## config.mk

```make
export PLATFORM = ihp-sg13g2
export DESIGN_NAME = delta_frame_ctrl
export DESIGN_NICKNAME = d
export VERILOG_FILES = /design/src/rtl/delta_frame_ctrl_pkg.sv /design/src/rtl/delta_tap_addr_gen.sv /design/src/rtl/delta_frame_ctrl.sv
export SDC_FILE = /design/constraint.sdc
export NUM_CORES = 1
export LEC_CHECK = 0
export BUFFER_PORTS_ARGS = -buffer_cell sg13g2_buf_2
export CAP_MARGIN = 20
export CORE_MARGIN = 17
export CORE_UTILIZATION = 55
export DETAILED_ROUTE_END_ITERATION = 8
export PLACE_DENSITY = 0.89
export REMOVE_ABC_BUFFERS = 1
export SETUP_SLACK_MARGIN = 0.5
export SLEW_MARGIN = 20
export SYNTH_ARGS = -nofsm -noshare
export SYNTH_HDL_FRONTEND = slang
export SYNTH_SLANG_ARGS = --single-unit
```

## constraint.sdc

```tcl
create_clock -name clk -period 5.7 [get_ports clk]
set_input_delay 1.14 -clock clk [delete_from_list [all_inputs] [get_ports clk]]
set_output_delay 1.14 -clock clk [all_outputs]
set_load 0.005 [all_outputs]
```

## src/rtl/delta_frame_ctrl_pkg.sv

```systemverilog
// Shared types and constants for the delta-cepstrum frame controller.
// Edge handling is selected by DELTA_EDGE_REPLICATE_EN (see delta_tap_addr_gen).
package delta_frame_ctrl_pkg;

  typedef enum logic [2:0] {
    S_IDLE,
    S_WAIT,
    S_ISSUE,
    S_NEXT,
    S_DONE
  } state_t;

  localparam int unsigned T_START_NOCLAMP = 4;
  localparam int unsigned TAP_NUM         = 4;

  typedef logic signed [2:0] weight_t;

  localparam weight_t W_M2 = -3'sd2;
  localparam weight_t W_M1 = -3'sd1;
  localparam weight_t W_P1 = 3'sd1;
  localparam weight_t W_P2 = 3'sd2;

endpackage

```

## src/rtl/delta_tap_addr_gen.sv

```systemverilog
// Combinational tap address/weight generator for one delta tap of centre frame t.
// With DELTA_EDGE_REPLICATE_EN defined, addresses are clamped to [0, frame_total-1].
module delta_tap_addr_gen
  import delta_frame_ctrl_pkg::*;
#(
  parameter int unsigned COUNTER_VALUE_WIDTH = 7
) (
  input  logic [COUNTER_VALUE_WIDTH-1:0] t,
  input  logic [1:0]                     tap,
`ifdef DELTA_EDGE_REPLICATE_EN
  input  logic [COUNTER_VALUE_WIDTH-1:0] frame_total,
`endif
  output logic [COUNTER_VALUE_WIDTH-1:0] frame,
  output weight_t                        weight
);

  localparam int unsigned CW = COUNTER_VALUE_WIDTH;

`ifdef DELTA_EDGE_REPLICATE_EN
  logic [CW:0] t_ext;
  logic [CW:0] addr;
  logic [CW:0] lim;

  assign t_ext = {1'b0, t};
  assign lim   = {1'b0, frame_total} - (CW+1)'(1);

  always_comb begin
    weight = W_M2;
    addr   = t_ext - (CW+1)'(2);
    case (tap)
      2'd0: begin weight = W_M2; addr = t_ext - (CW+1)'(2); end
      2'd1: begin weight = W_M1; addr = t_ext - (CW+1)'(1); end
      2'd2: begin weight = W_P1; addr = t_ext + (CW+1)'(1); end
      default: begin weight = W_P2; addr = t_ext + (CW+1)'(2); end
    endcase
    // t-1/t-2 below zero wraps into the spare top bit
    if (!tap[1] && addr[CW])
      addr = '0;
    else if (tap[1] && (addr > lim))
      addr = lim;
    frame = addr[CW-1:0];
  end
`else
  always_comb begin
    weight = W_M2;
    frame  = t - CW'(2);
    case (tap)
      2'd0: begin weight = W_M2; frame = t - CW'(2); end
      2'd1: begin weight = W_M1; frame = t - CW'(1); end
      2'd2: begin weight = W_P1; frame = t + CW'(1); end
      default: begin weight = W_P2; frame = t + CW'(2); end
    endcase
  end
`endif

endmodule

```

## src/rtl/delta_frame_ctrl.sv

```systemverilog
// Sequences the 4-tap delta regression over all coefficients of each centre frame.
// Macro DELTA_EDGE_REPLICATE_EN enables edge-replicated (clamped) frames 0..frame_total-1.
module delta_frame_ctrl
  import delta_frame_ctrl_pkg::*;
#(
  parameter int unsigned COUNTER_VALUE_WIDTH = 7,
  parameter int unsigned COEF_NUM            = 13,
  parameter int unsigned COEF_WIDTH          = 4
) (
  input  logic                           clk,
  input  logic                           rst_n,
  input  logic                           start,
  input  logic [COUNTER_VALUE_WIDTH-1:0] frame_total,
  input  logic [COUNTER_VALUE_WIDTH-1:0] frame_avail,
  output logic                           req_valid,
  input  logic                           req_ready,
  output logic [COUNTER_VALUE_WIDTH-1:0] req_frame,
  output logic [COEF_WIDTH-1:0]          req_coef,
  output logic signed [2:0]              req_weight,
  output logic                           req_first,
  output logic                           req_last,
  output logic [COUNTER_VALUE_WIDTH-1:0] out_frame,
  output logic                           busy,
  output logic                           done,
  output logic                           err
);

  localparam int unsigned CW = COUNTER_VALUE_WIDTH;

  state_t                state;
  logic [CW-1:0]         t;
  logic [CW-1:0]         tot;
  logic [COEF_WIDTH-1:0] coef;
  logic [1:0]            tap;

  logic [CW-1:0]         t_start;
  logic [CW-1:0]         t_end;
  logic                  too_short;
  logic [CW-1:0]         gen_t;
  logic [1:0]            gen_tap;
  logic [CW-1:0]         gen_frame;
  weight_t               gen_weight;
  logic [CW:0]           need_pos;
  logic                  avail_ok;
  logic                  hs;
  logic                  last_tap;
  logic                  last_coef;
  logic                  enter_issue;

`ifdef DELTA_EDGE_REPLICATE_EN
  assign t_start   = '0;
  assign t_end     = tot - CW'(1);
  assign too_short = (frame_total == '0);
`else
  assign t_start   = CW'(T_START_NOCLAMP);
  assign t_end     = tot - CW'(5);
  assign too_short = (frame_total < CW'(9));
`endif

  // NEXT evaluates readiness of t+1 so a frame boundary costs a single idle cycle
  assign gen_t    = (state == S_NEXT) ? (t + CW'(1)) : t;
  assign gen_tap  = (state == S_ISSUE) ? (tap + 2'd1) : 2'd0;
  assign need_pos = {1'b0, gen_t} + (CW+1)'(3);
  assign avail_ok = {1'b0, frame_avail} >= ((need_pos < {1'b0, tot}) ? need_pos : {1'b0, tot});

  assign hs        = req_valid && req_ready;
  assign last_tap  = (tap == 2'(TAP_NUM - 1));
  assign last_coef = (coef == COEF_WIDTH'(COEF_NUM - 1));
  assign enter_issue = avail_ok && ((state == S_WAIT) || ((state == S_NEXT) && (t != t_end)));
  assign out_frame = t;

  delta_tap_addr_gen #(
    .COUNTER_VALUE_WIDTH(CW)
  ) u_addr (
    .t          (gen_t),
    .tap        (gen_tap),
`ifdef DELTA_EDGE_REPLICATE_EN
    .frame_total(tot),
`endif
    .frame      (gen_frame),
    .weight     (gen_weight)
  );

  always_ff @(posedge clk) begin
    if (!rst_n) begin
      state      <= S_IDLE;
      t          <= CW'(T_START_NOCLAMP);
      tot        <= '0;
      coef       <= '0;
      tap        <= '0;
      req_valid  <= 1'b0;
      req_frame  <= '0;
      req_coef   <= '0;
      req_weight <= '0;
      req_first  <= 1'b0;
      req_last   <= 1'b0;
      busy       <= 1'b0;
      done       <= 1'b0;
      err        <= 1'b0;
    end else begin
      done <= 1'b0;
      unique case (state)
        S_IDLE: begin
          if (start) begin
            err  <= too_short;
            tot  <= frame_total;
            t    <= t_start;
            coef <= '0;
            tap  <= '0;
            if (too_short) begin
              state <= S_DONE;
              done  <= 1'b1;
            end else begin
              state <= S_WAIT;
              busy  <= 1'b1;
            end
          end
        end
        S_WAIT: ;
        S_ISSUE: begin
          if (hs) begin
            if (last_tap && last_coef) begin
              state     <= S_NEXT;
              req_valid <= 1'b0;
              req_first <= 1'b0;
              req_last  <= 1'b0;
            end else begin
              tap        <= gen_tap;
              req_frame  <= gen_frame;
              req_weight <= gen_weight;
              req_first  <= (gen_tap == 2'd0);
              req_last   <= (gen_tap == 2'(TAP_NUM - 1));
              if (last_tap) begin
                coef     <= coef + COEF_WIDTH'(1);
                req_coef <= coef + COEF_WIDTH'(1);
              end
            end
          end
        end
        S_NEXT: begin
          if (t == t_end) begin
            state <= S_DONE;
            done  <= 1'b1;
            busy  <= 1'b0;
          end else begin
            t     <= gen_t;
            state <= S_WAIT;
          end
        end
        S_DONE: state <= S_IDLE;
        default: state <= S_IDLE;
      endcase

      if (enter_issue) begin
        state      <= S_ISSUE;
        req_valid  <= 1'b1;
        req_first  <= 1'b1;
        req_last   <= 1'b0;
        req_frame  <= gen_frame;
        req_weight <= gen_weight;
        req_coef   <= '0;
        coef       <= '0;
        tap        <= '0;
      end
    end
  end

endmodule

```

=== After elaboration in Yosys (flattened, before gate mapping) ===
Cells that the tools add are included.

* Register bits after elaboration: 43
* Logic and storage cells: 127

* Mux-type cells: 49
* Equality and inequality tests: 23
* Reductions and logical operators: 25
* Bitwise gates (word level): 3
* $add $sub $neg: 9
* $lt $le $gt $ge: 3

{| class="wikitable"
|+ Operators with widths
! cell !! count
|-
| $mux W7 || 7
|-
| $mux W3 || 9
|-
| $pmux W7 S3 || 1
|-
| $reduce_and A4 Y1 || 5
|-
| $mux W4 || 4
|-
| $ne A2 B2 Y1 const B || 8
|-
| $mux W1 || 15
|-
| $add A7 B1 Y7 const B || 2
|-
| $pmux W7 S2 || 1
|-
| $pmux W3 S4 || 1
|-
| $mux W2 || 5
|-
| $reduce_bool A2 Y1 || 5
|-
| $pmux W3 S3 || 1
|-
| $reduce_and A3 Y1 || 3
|-
| $add A7 B2 Y8 const B || 1
|-
| $ge A7 B8 Y1 || 1
|-
| $lt A8 B7 Y1 || 1
|-
| $mux W8 || 1
|-
| $pmux W4 S2 || 1
|-
| $add A7 B2 Y7 const B || 1
|-
| $eq A7 B7 Y1 || 1
|-
| $lt A7 B4 Y1 const B || 1
|-
| $ne A7 B7 Y1 || 1
|-
| $sub A7 B1 Y7 const B || 1
|-
| 22 further kinds || 35
|}

=== Logic depth before layout (Yosys ltp) ===
Gate-level depths: netlist of run 1.

* Word-level depth: 9
* Mapped depth: 16
* Depth with buffers taken out: 11

=== Cells and area by module ===
A second synthesis of run 1 with hierarchy kept.

* Cells, all modules: 449
* Area total of the unflattened synthesis: 6277.4 µm²

{| class="wikitable"
|+ Modules (own cells, without submodules)
! module !! sequential area each (µm²) !! area each (µm²) !! cells an instance !! instances
|-
| delta_frame_ctrl || 2106.5 || 5780.3 || 406 || 1
|-
| delta_tap_addr_gen || 0.0 || 497.1 || 43 || 1
|}

=== Worst setup path before layout of run 1 ===
OpenSTA, ideal clock, no wires.

* Path type: input-to-reg
* Start point: input frame_avail[1]
* End point: register coef[3]
* Path slack: 2.977 ns
* Stages: 14
* Required time: 5.579 ns
* Data arrival time: 2.602 ns
* Path through: buf_1 and2_1 nor3_1 a221oi_1 a221oi_1 nor2b_1 o21ai_1 mux2_1 a221oi_1 or3_1 buf_8 nand2_2 buf_8 nor2_2

* Word-level cells in the longest chain between the ends: 3

{| class="wikitable"
|+ RTL lines
! what !! RTL line !! text
|-
| from (decl) || delta_frame_ctrl.sv:14 || <nowiki>input logic [COUNTER_VALUE_WIDTH-1:0] frame_avail,</nowiki>
|-
| $ge A7 B8 Y1 || delta_frame_ctrl.sv:64 || <nowiki>assign avail_ok = {1'b0, frame_avail} >= ((need_pos < {1'b0, tot}) ? need_pos : {1'b0, tot});</nowiki>
|-
| $logic_and A1 B1 Y1 || delta_frame_ctrl.sv:69 || <nowiki>assign enter_issue = avail_ok && ((state == S_WAIT) || ((state == S_NEXT) && (t != t_end)));</nowiki>
|-
| $reduce_or A2 Y1 (no line) || -- ||
|-
| to (signal assigned) || delta_frame_ctrl.sv:134 || <nowiki>coef <= coef + COEF_WIDTH'(1);</nowiki>
|-
| to (decl) || delta_frame_ctrl.sv:33 || <nowiki>logic [COEF_WIDTH-1:0] coef;</nowiki>
|}

No other way between the ends.
A chain may end at the register's enable or synchronous reset.

=== Worst setup path in the final report of run 1 ===
* Start point: register state[2]
* End point: register coef[3]

* Word-level cells in the longest chain between the ends: 8

{| class="wikitable"
|+ RTL lines
! what !! RTL line !! text
|-
| from (decl) || delta_frame_ctrl.sv:30 || <nowiki>state_t state;</nowiki>
|-
| from (signal assigned) || delta_frame_ctrl.sv:86 || <nowiki>state <= S_IDLE;</nowiki>
|-
| from (signal assigned) || delta_frame_ctrl.sv:111 || <nowiki>state <= S_DONE;</nowiki>
|-
| from (signal assigned) || delta_frame_ctrl.sv:114 || <nowiki>state <= S_WAIT;</nowiki>
|-
| $eq A3 B2 Y1 || delta_frame_ctrl.sv:61, delta_frame_ctrl.sv:69 ||
|-
| $mux W7 || delta_frame_ctrl.sv:61 || <nowiki>assign gen_t = (state == S_NEXT) ? (t + CW'(1)) : t;</nowiki>
|-
| $add A7 B2 Y8 || delta_frame_ctrl.sv:63 || <nowiki>assign need_pos = {1'b0, gen_t} + (CW+1)'(3);</nowiki>
|-
| $lt A8 B7 Y1 || delta_frame_ctrl.sv:64 ||
|-
| $mux W8 || delta_frame_ctrl.sv:64 ||
|-
| $ge A7 B8 Y1 || delta_frame_ctrl.sv:64 ||
|-
| $logic_and A1 B1 Y1 || delta_frame_ctrl.sv:69 ||
|-
| $reduce_or A2 Y1 (no line) || -- ||
|}

Parallel ways exist; a longest one is shown, timed or not.

==> results of run 1 <==
## power groups by stage
stage	Combinational [W]	Sequential (W)	Clock (W)
2_1_floorplan	0.000103	0.000461	0
3_3_place_gp	0.000154	0.000461	0
3_5_place_dp	0.000160	0.000463	0
4_1_cts	0.000161	0.000457	0.000137
5_1_grt	0.000181	0.000459	0.000149
6_report	0.000162	0.000457	0.000132
## registers in the layout (all words and copies together), names as in the netlist
name	flops
req_last	1
err	1
tap	2
coef	4
busy	1
req_frame	7
req_valid	1
req_weight	3
state	3
req_first	1
tot	7
req_coef	4
out_frame	7
done	1
## routing by layer
metal	track usage	vias to the layer above	share of wire
Metal1	-	1760	-
Metal2	0.224	1496	0.53
Metal3	0.128	140	0.42
Metal4	0.00498	2	0.057
Metal5	0	-	0.00090
## cell usage after synthesis, drive strengths merged (14+ instances only)
cell / count / area, sq um
a21oi: 48 / 446
buf: 46 / 501
o21ai: 45 / 408
dfrbpq: 43 / 2110
nand2: 43 / 316
nor2: 38 / 312
nand3: 30 / 272
inv: 23 / 125
nor3: 20 / 181
xnor2: 20 / 290
and2: 16 / 145
a22oi: 14 / 152
## final cells by class
class                      instances  area share
timing repair buffer              76      0.0930
inverter                          23      0.0184
clock buffer                       9      0.0193
clock inverter                     5     0.00401
sequential                        43       0.310
multi-input combinational        348       0.509
tie                               43      0.0460
## per-stage QoR
stage          instances  hold WS, ns  worst slack (ns)  cell area (sq um)  total power (W)
3_5_place_dp         533        0.288              2.61               6630         0.000623
6_report             547        0.299              2.68               6790         0.000751
4_1_cts              547        0.302              2.70               6790         0.000754
2_1_floorplan        457        0.279              2.83               6000         0.000565
3_3_place_gp         533        0.286              2.69               6630         0.000616
5_1_grt              547        0.324              2.44               6790         0.000789
## cell usage in the layout (no fill, tap or decap), drive strengths merged, types with 11 or more instances in the layout
cell type   n
buf        85
a21oi      48
o21ai      45
dfrbpq     43
tiehi      43
nand2      43
nor2       38
nand3      30
inv        28
xnor2      20
nor3       20
and2       16
a22oi      14
a221oi     11
a21o       11
## logic make-up (layout without fill, tap and decap cells)
group	Yosys count	count (layout)	synth area share
compound gates	129	129	0.211
xor+xnor	24	24	0.0563
buf+inv	69	113	0.101
flops	43	43	0.340
mux	6	6	0.0176
other cells	1	43	0.00117
simple gates	189	189	0.273
## worst paths after layout
kind / depth (start not counted) / from / end / slack [ns]
hold / removal: 2 / req_weight[1] / req_weight[1] / 0.30
setup / recovery: 14 / state[2] / coef[3] / 2.68
hold reg to reg: 2 / req_weight[1] / req_weight[1] / 0.30
setup reg to reg: 14 / state[2] / coef[3] / 2.68
## worst max-delay path: cells and delay by family, from the launching register on
family / cells / cell delay [ns]
AOI/OAI and AO/OA: 5 / 1.04
and+or+nand+nor: 5 / 0.90
buffers and inverters: 3 / 0.60
DFF: 1 / 0.23
xor gates and xnor gates: 1 / 0.11
==> impl_metrics.csv, run 1 <==
group,metric,value,unit
setup_path,critical_path_class,"reg -> reg",
yosys,synthDistinctLibCells,35,
finish,multiInputGateArea,0.00345,sq mm
yosys,ys_seq_elements,43,
setup_path,critical-path-max-stage-delay,0.37,ns
timing,slew_violations,0,
timing,worstMarginPinSlew,0.404,ns
min_path,hold_path_class,"reg -> reg",
power,power_switching,0.000186,W
power,p_clk_frac,0.176,
timing,fin_skew,0.00971,ns
power,ir_drop,1.13,mV
setup_path,worst_ep_arrival_time,3.13,ns
power,static-leakage-power,273,nW
power,p_int,0.000565,W
place,place.gp.congestion,0.483,
finish,finalNetCount,562,
power,combPwrFrac,0.216,
global_routing,grtUsageTotal,0.0864,
finish,final_util,0.630,
timing,setup_viol,0,
timing,drv_fanout,0,
timing,fin_setup_tns,0,ns
yosys,ys_warn_count,1,
place,io_buffers,44,
clock_tree,cts_tree,"done",
power,p_sw_frac,0.248,
floorplan,core,0.0108,sq mm
floorplan,ios,45,
clock_tree,clkTransAtPathRegs,0.05,ns
floorplan,die_y,140,um
clock_tree,ctsHoldBuffers,0,
setup_path,cp_slowest_cell,"a221oi_1",
yosys,seq_area_frac_synth,0.340,
timing,rsz0062_at_grt,"false",
setup_path,crit_fanout,8,
timing,max_freq,0.331,GHz
global_routing,grt_first_pass_wirelength,19.7,mm
clock_tree,cts_num_sinks,43,
routing,routed_via_density,6.21,
floorplan,dieArea,0.0196,sq mm
place,dp_hpwl,9.80,mm
yosys,synth_cells,461,
clock_tree,clk_path_buf_depth,2,
setup_path,worstPathCellList,"nand3b_1 > buf_1 > buf_1 > a21o_1 > xnor2_1 > a22oi_1 > a221oi_1 > a21o_1 > nand3b_1 > a221oi_1 > or3_1 > nand2_2 > buf_1 > nor2_2",
routing,wl_metal4,694,um
clock_tree,cts_buffers,9,
floorplan,tap_cells,0,
finish,fillerInstances,602,
status,status,"completed",
clock_tree,postCtsSetupRepairBufs,0,
power,seqPwrFrac,0.608,
yosys,synth_flop_cell,"dfrbpq_1",
routing,wl_metal3,5.08,mm
routing,post_drt_wl_per_cell,22.3,um
routing,via_count,3398,
timing,fin_crit,3.02,ns
timing,relSlewSlack,0.839,
finish,diodes,0,
floorplan,fp.dieW,140,um
routing,drcViolationCount,0,
routing,wl_metal2,6.40,mm
global_routing,grt_pass1_vias,3272,
global_routing,gr-total-overflow,0,
floorplan,row_count,27,
routing,drtIter0Drc,261,
setup_path,worstSetupEndpointType,"flop",
clock_tree,cts_resized,0,
floorplan,start_util,0.575,
job,drv_cap,0,
clock_tree,cts_root_buf,"buf_4",
clock_tree,clk_latency,0.23,ns
timing,timing.final.crit_share,0.530,
yosys,avgSynthCellArea,13.4,sq um
routing,firstDrtPassIters,4,
global_routing,antenna_found_initial,0,
power,p_per_area,111,mW/mm^2
yosys,netlist_area,0.00619,sq mm
setup_path,cpMostUsedCell,"buf_1",
setup_path,cp-start-kind,"flop",
setup_path,cp.required,5.81,ns
routing,drt_wl_total,12.2,mm
finish,drive_gt1_frac,0.126,
finish,regArea,0.00211,sq mm
finish,areaGrowthSynthToFinish,9.58,%
routing,ant_nets,0,
timing,report.final.hold_viol_count,0,
global_routing,grt_max_degree,9,
clock_tree,htreeDepth,3,
Note: power is estimated with default switching activity, not from simulation.
==> run 2, diff against run 1 <==
Settings changed: ABC_AREA set to 1, CORE_UTILIZATION 55 to 54, PLACE_DENSITY 0.89 to 0.91.
Clock period 5.7 ns to 2.7 ns, I/O delays scaled along.
==> run 2 against run 1 <==
First-iteration DRC count is 26% higher; maximum frequency is 22% higher; sequential power is 150% higher; flip-flop and latch count stayed put; total power grew to 4.1 times the previous value; global-route usage is 0.55 points higher; design area is 8.9% higher; largest power group is now combinational cells; clock skew is 0.0060 ns lower; synthesized cell count is 0.22% higher.
==> impl_metrics.csv, run 2 <==
group,metric,value,unit
routing,wl_metal2,6.86,mm
global_routing,grtUsageTotal,0.0918,
power,totalPowerFinal,0.00307,W
timing,hold_ws,0.303,ns
timing,slew_violations,0,
clock_tree,cts_root_buf,"buf_4",
setup_path,r2r_end,"req_frame[6]",
place,dp_slack,0.0486,ns
timing,timing.final.crit_share,0.919,
finish,areaGrowthSynthToFinish,25.4,%
finish,diodes,0,
routing,drtIter0Drc,328,
global_routing,grt_pass1_vias,3271,
clock_tree,clkTransAtPathRegs,0.05,ns
timing,drv_fanout,0,
yosys,synth.top_cell.area_share,0.357,
finish,drive_gt1_frac,0.268,
routing,via_count,3499,
timing,fin_crit,2.48,ns
power,ir_drop,5.87,mV
clock_tree,clk_path_buf_depth,2,
global_routing,use_metal4,0.00703,
floorplan,start_util,0.555,
global_routing,gr-total-overflow,0,
place,io_buffers,44,
min_path,hp-start,"req_coef[3]",
floorplan,die_y,139,um
min_path,hold_path_class,"reg -> reg",
floorplan,row_count,27,
timing,fin_setup_tns,0,ns
yosys,seq_area_frac_synth,0.357,
timing,report.final.hold_viol_count,0,
yosys,avgSynthCellArea,12.8,sq um
yosys,synth-xor-area-share,0.0738,
yosys,synthSimpleGateAreaFrac,0.344,
setup_path,worstSetupEndpointType,"flop",
place,place.gp.congestion,0.473,
floorplan,ios,45,
setup_path,worstRegToRegCells,26,
clock_tree,cts_num_sinks,43,
yosys,synth_area_leaders,"dfrbpq_1, nand2_1, a21oi_1",
timing,fin_skew,0.00376,ns
yosys,synth_cells,462,
routing,drcViolationCount,0,
global_routing,top_usage_layer,"Metal2",
global_routing,metal2_usage,0.252,
setup_path,cp-start-kind,"flop",
status,status,"completed",
setup_path,r2r-start,"out_frame[1]",
setup_path,cp-endpoint,"req_frame[6]",
routing,routed_via_density,5.61,
timing,relSlewSlack,0.897,
yosys,ys_warn_count,1,
clock_tree,cts_tree,"done",
global_routing,grt_first_pass_wirelength,20.1,mm
floorplan,fp.dieW,139,um
floorplan,dieArea,0.0192,sq mm
clock_tree,cts_buffers,9,
finish,finalNetCount,639,
timing,setup_viol,0,
routing,drt_wl_total,13.1,mm
place,dp_hpwl,9.16,mm
routing,post_drt_wl_per_cell,21.0,um
floorplan,core,0.0106,sq mm
clock_tree,clk_latency,0.22,ns
power,p_per_area,416,mW/mm^2
setup_path,crit_fanout,7,
routing,wl_metal4,1.25,mm
floorplan,tap_cells,0,
setup_path,cp.required,2.82,ns
yosys,ys_seq_elements,43,
finish,final_common_cell,"nand2_1",
yosys,netlist_area,0.00590,sq mm
finish,layout_common_cells,"nand2_1, buf_1, inv_1",
setup_path,r2r_slack,0.22,ns
yosys,synth-compound-area-share,0.138,
yosys,synthDistinctLibCells,30,
clock_tree,ctsHoldBuffers,0,
yosys,synth_area_leader_cell,"dfrbpq_1",
job,drv_cap,0,
global_routing,grtUsagemetal3,0.125,
yosys,synth_flop_cell,"dfrbpq_1",
timing,max_freq,0.403,GHz
routing,ant_nets,0,
routing,wl_metal3,4.94,mm
timing,setup_slack,0.217,ns
global_routing,grt_max_degree,9,
yosys,synth_mux_area_frac,0,
yosys,synthTopCellsByCount,"nand2_1, inv_1, nor2_1",
timing,rsz0062_at_grt,"true",
global_routing,antenna_found_initial,0,
timing,worstMarginPinSlew,0.257,ns
finish,fillerInstances,495,
setup_path,worst_ep_arrival_time,2.60,ns
clock_tree,htreeDepth,3,
min_path,hold_depth,2,
routing,firstDrtPassIters,4,
setup_path,cp-startpoint,"out_frame[1]",
setup_path,critical_path_class,"reg -> reg",
yosys,synth_comb_area_leader,"simple AND/OR/NAND/NOR gates",
power,static-leakage-power,251,nW
yosys,yosysMostFrequentCell,"nand2_1",
## run 2: layout make-up
class | instances | area [sq um] | share of cell area
multi-input cells | 346 | 3400 | 0.460
flip-flops and latches | 43 | 2110 | 0.286
repair buffers | 120 | 1070 | 0.145
inverters | 58 | 330 | 0.0447
tie cells | 43 | 312 | 0.0422
clock buffers | 9 | 131 | 0.0177
clock inverters | 5 | 27.2 | 0.00368
## run 2: how the worst min path moves through the flow
stage                       end  slack (ns)
floorplan                  busy        0.28
global placement           busy        0.28
detailed placement  req_coef[3]        0.29
CTS                 req_coef[3]        0.30
global route           req_last        0.32
finish              req_coef[3]        0.30
## run 2: critical path, stage by stage (launching register included)
cell and delay, ns:
dfrbpq_2 0.24, nand2_2 0.08, nor3_2 0.20, nand2_2 0.10, nand2_1 0.06, nor2_2 0.05, nor2b_2 0.10, inv_2 0.05
nand2_2 0.06, buf_1 0.08, nand2_2 0.08, a21oi_1 0.11, nand2_2 0.07, nand2_2 0.05, nand2_2 0.08, nand2_2 0.09
buf_1 0.10, nand2_1 0.06, o21ai_1 0.09, or2_1 0.14, nand2_2 0.06, nand2_2 0.03, nand2_2 0.10, nand2_2 0.07
buf_2 0.11, nand2_2 0.04, nor2b_2 0.08
## run 2: cell families (layout without fill, tap and decap cells)
group,after synthesis,in the layout
simple gates,230,230
compound gates,86,86
buf+inv,72,192
other cells,1,43
flops,43,43
xor+xnor,30,30
## run 2: timing repair
action	CTS	global route
setup endpoints to repair	25	25
setup buffers	35	24
pin swaps	22	17
resized for setup	34	20
## run 2: metrics by stage
stage               instances  utilization  area (sq um)
floorplan                 490            -          6020
global placement          551        0.617          6560
detailed placement        551        0.617          6560
CTS                       600        0.671          7130
global route              624        0.695          7390
finish                    624        0.695          7390
## run 2: report_power, final
group          switching [W]  internal (W)
Sequential         0.0000872       0.00106
Combinational       0.000933      0.000725
Clock               0.000144      0.000128
Total                0.00116       0.00191
## run 2: layer usage
metal | up-vias | part of all wire
Metal3 | 201 | 0.38
Metal5 | - | 0.0018
Metal1 | 1781 | -
Metal4 | 5 | 0.095
Metal2 | 1512 | 0.52
==> run 3, diff against run 2 <==
Settings changed: PLACE_DENSITY 0.91 to 0.87, SETUP_SLACK_MARGIN 0.5 to 0.15.
==> run 3 against run 2 <==
Clock skew up 0.0016 ns; wire length fell by 2.6%; flip-flop and latch count unchanged; final cell count down 1.3%; critical path type unchanged; largest power group unchanged; highest routed layer unchanged.
==> impl_metrics.csv, run 3 (same netlist as run 2, synthesis figures left out) <==
group,metric,value,unit
place,place_inst,553,
setup_path,cpMostUsedCell,"nand2_2",
global_routing,grt_max_degree,9,
routing,post_drt_wl_per_cell,20.7,um
floorplan,ios,45,
place,post_dp_cell_area,0.00656,sq mm
place,dp_slack,-0.00369,ns
min_path,hold_path_class,"reg -> reg",
timing,fin_skew,0.00536,ns
routing,firstDrtPassIters,4,
place,place.gp.congestion,0.472,
clock_tree,cts_num_sinks,43,
finish,diodes,0,
clock_tree,htreeDepth,3,
finish,finalNonFillerCells,616,
finish,drive_gt1_frac,0.258,
routing,routed_via_density,5.67,
floorplan,tap_cells,0,
setup_path,cp-startpoint,"state[2]",
timing,setup_slack,0.0835,ns
floorplan,fp.dieW,139,um
finish,areaGrowthSynthToFinish,24.5,%
setup_path,worstSetupEndpointType,"flop",
timing,drv_fanout,0,
routing,ant_nets,0,
setup_path,cp-start-kind,"flop",
power,p_per_area,419,mW/mm^2
finish,fillerInstances,531,
global_routing,antenna_found_initial,0,
global_routing,grtUsageTotal,0.0808,
setup_path,r2r-start,"state[2]",
global_routing,gr-total-overflow,0,
floorplan,die_y,139,um
timing,fin_crit,2.62,ns
finish,multiInputGateArea,0.00337,sq mm
setup_path,cp.required,2.80,ns
power,static-leakage-power,249,nW
finish,regArea,0.00212,sq mm
finish,layout_common_cells,"nand2_1, inv_1, buf_1",
routing,drt_wl_total,12.7,mm
finish,fin_area,0.00734,sq mm
timing,setup_viol,0,
clock_tree,clk_latency,0.22,ns
timing,worstMarginPinSlew,0.262,ns
job,drv_cap,0,
setup_path,critical-path-max-stage-delay,0.20,ns
finish,final_common_cell,"nand2_1",
setup_path,crit_fanout,8,
routing,drtIter0Drc,242,
setup_path,cp_slowest_cell,"dfrbpq_2",
global_routing,grt_first_pass_wirelength,18.0,mm
setup_path,worst_ep_arrival_time,2.72,ns
clock_tree,cts_root_buf,"buf_4",
power,ir_drop,7.47,mV
timing,max_freq,0.382,GHz
finish,finalNetCount,631,
clock_tree,cts_tree,"done",
floorplan,start_util,0.555,
floorplan,row_count,27,
global_routing,grt_pass1_vias,3059,
finish,final_util,0.690,
place,io_buffers,44,
timing,relSlewSlack,0.895,
timing,timing.final.crit_share,0.969,
routing,drcViolationCount,0,
floorplan,dieArea,0.0192,sq mm
place,dp_hpwl,9.13,mm
floorplan,core,0.0106,sq mm
setup_path,critical_path_class,"reg -> reg",
timing,slew_violations,0,
timing,rsz0062_at_grt,"true",
clock_tree,clkTransAtPathRegs,0.04,ns
status,status,"completed",
min_path,hp-start,"req_last",
clock_tree,cts_buffers,9,
timing,report.final.hold_viol_count,0,
clock_tree,clk_path_buf_depth,2,
routing,via_count,3493,
[run 3: what timing repair did]
item                                    in CTS  in global routing
setup buffers                                9                 40
gates resized for setup                      5                 41
endpoints found under the setup margin      16                 25
hold buffers                                 0                  0
pin swaps                                    3                 19
[run 3: where the power goes]
| group | switching (W) | total [W] | internal (W) |
|---|---|---|---|
| clock network | 0.000140 | 0.000268 | 0.000128 |
| logic | 0.000923 | 0.00166 | 0.000739 |
| registers | 0.0000874 | 0.00114 | 0.00106 |
| total | 0.00115 | 0.00307 | 0.00192 |
[run 3: final cells by class]
cell class,count,area share
clock buffers,9,0.0178
clock inverters,5,0.00371
inverters,58,0.0450
multi-input cells,346,0.459
flip-flops and latches,43,0.288
tie cells,43,0.0425
repair buffers,112,0.144
[run 3: path summary, 6_finish.rpt]
kind                                endpoint  slack (ns)  cells after the start
worst max-delay path            req_frame[3]        0.08                     32
worst max register to register  req_frame[3]        0.08                     32
worst min register to register      req_last        0.30                      2
worst min-delay path                req_last        0.30                      2
[run 3: metrics by stage]
step / setup TNS [ns] / hold WS [ns] / total power, W
5_1_grt: -1.67 / 0.328 / 0.00328
4_1_cts: 0 / 0.308 / 0.00281
3_3_place_gp: 0 / 0.283 / 0.00246
2_1_floorplan: 0 / 0.278 / 0.00218
6_report: 0 / 0.304 / 0.00307
3_5_place_dp: -0.00369 / 0.291 / 0.00252
[run 3: worst max-delay path: cells and delay by family (launching register included)]
kind,cells,cell delay (ns)
compound gates,1,0.09
flops,1,0.20
buf+inv,4,0.33
simple gates,27,1.84
[run 3: routing by layer]
| metal | global-route usage | part of all wire | wire [um] |
|---|---|---|---|
| Metal2 | 0.214 | 0.52 | 6620 |
| Metal3 | 0.120 | 0.38 | 4880 |
| Metal4 | 0.00121 | 0.095 | 1200 |
| Metal5 | 0 | 0.0021 | 27 |
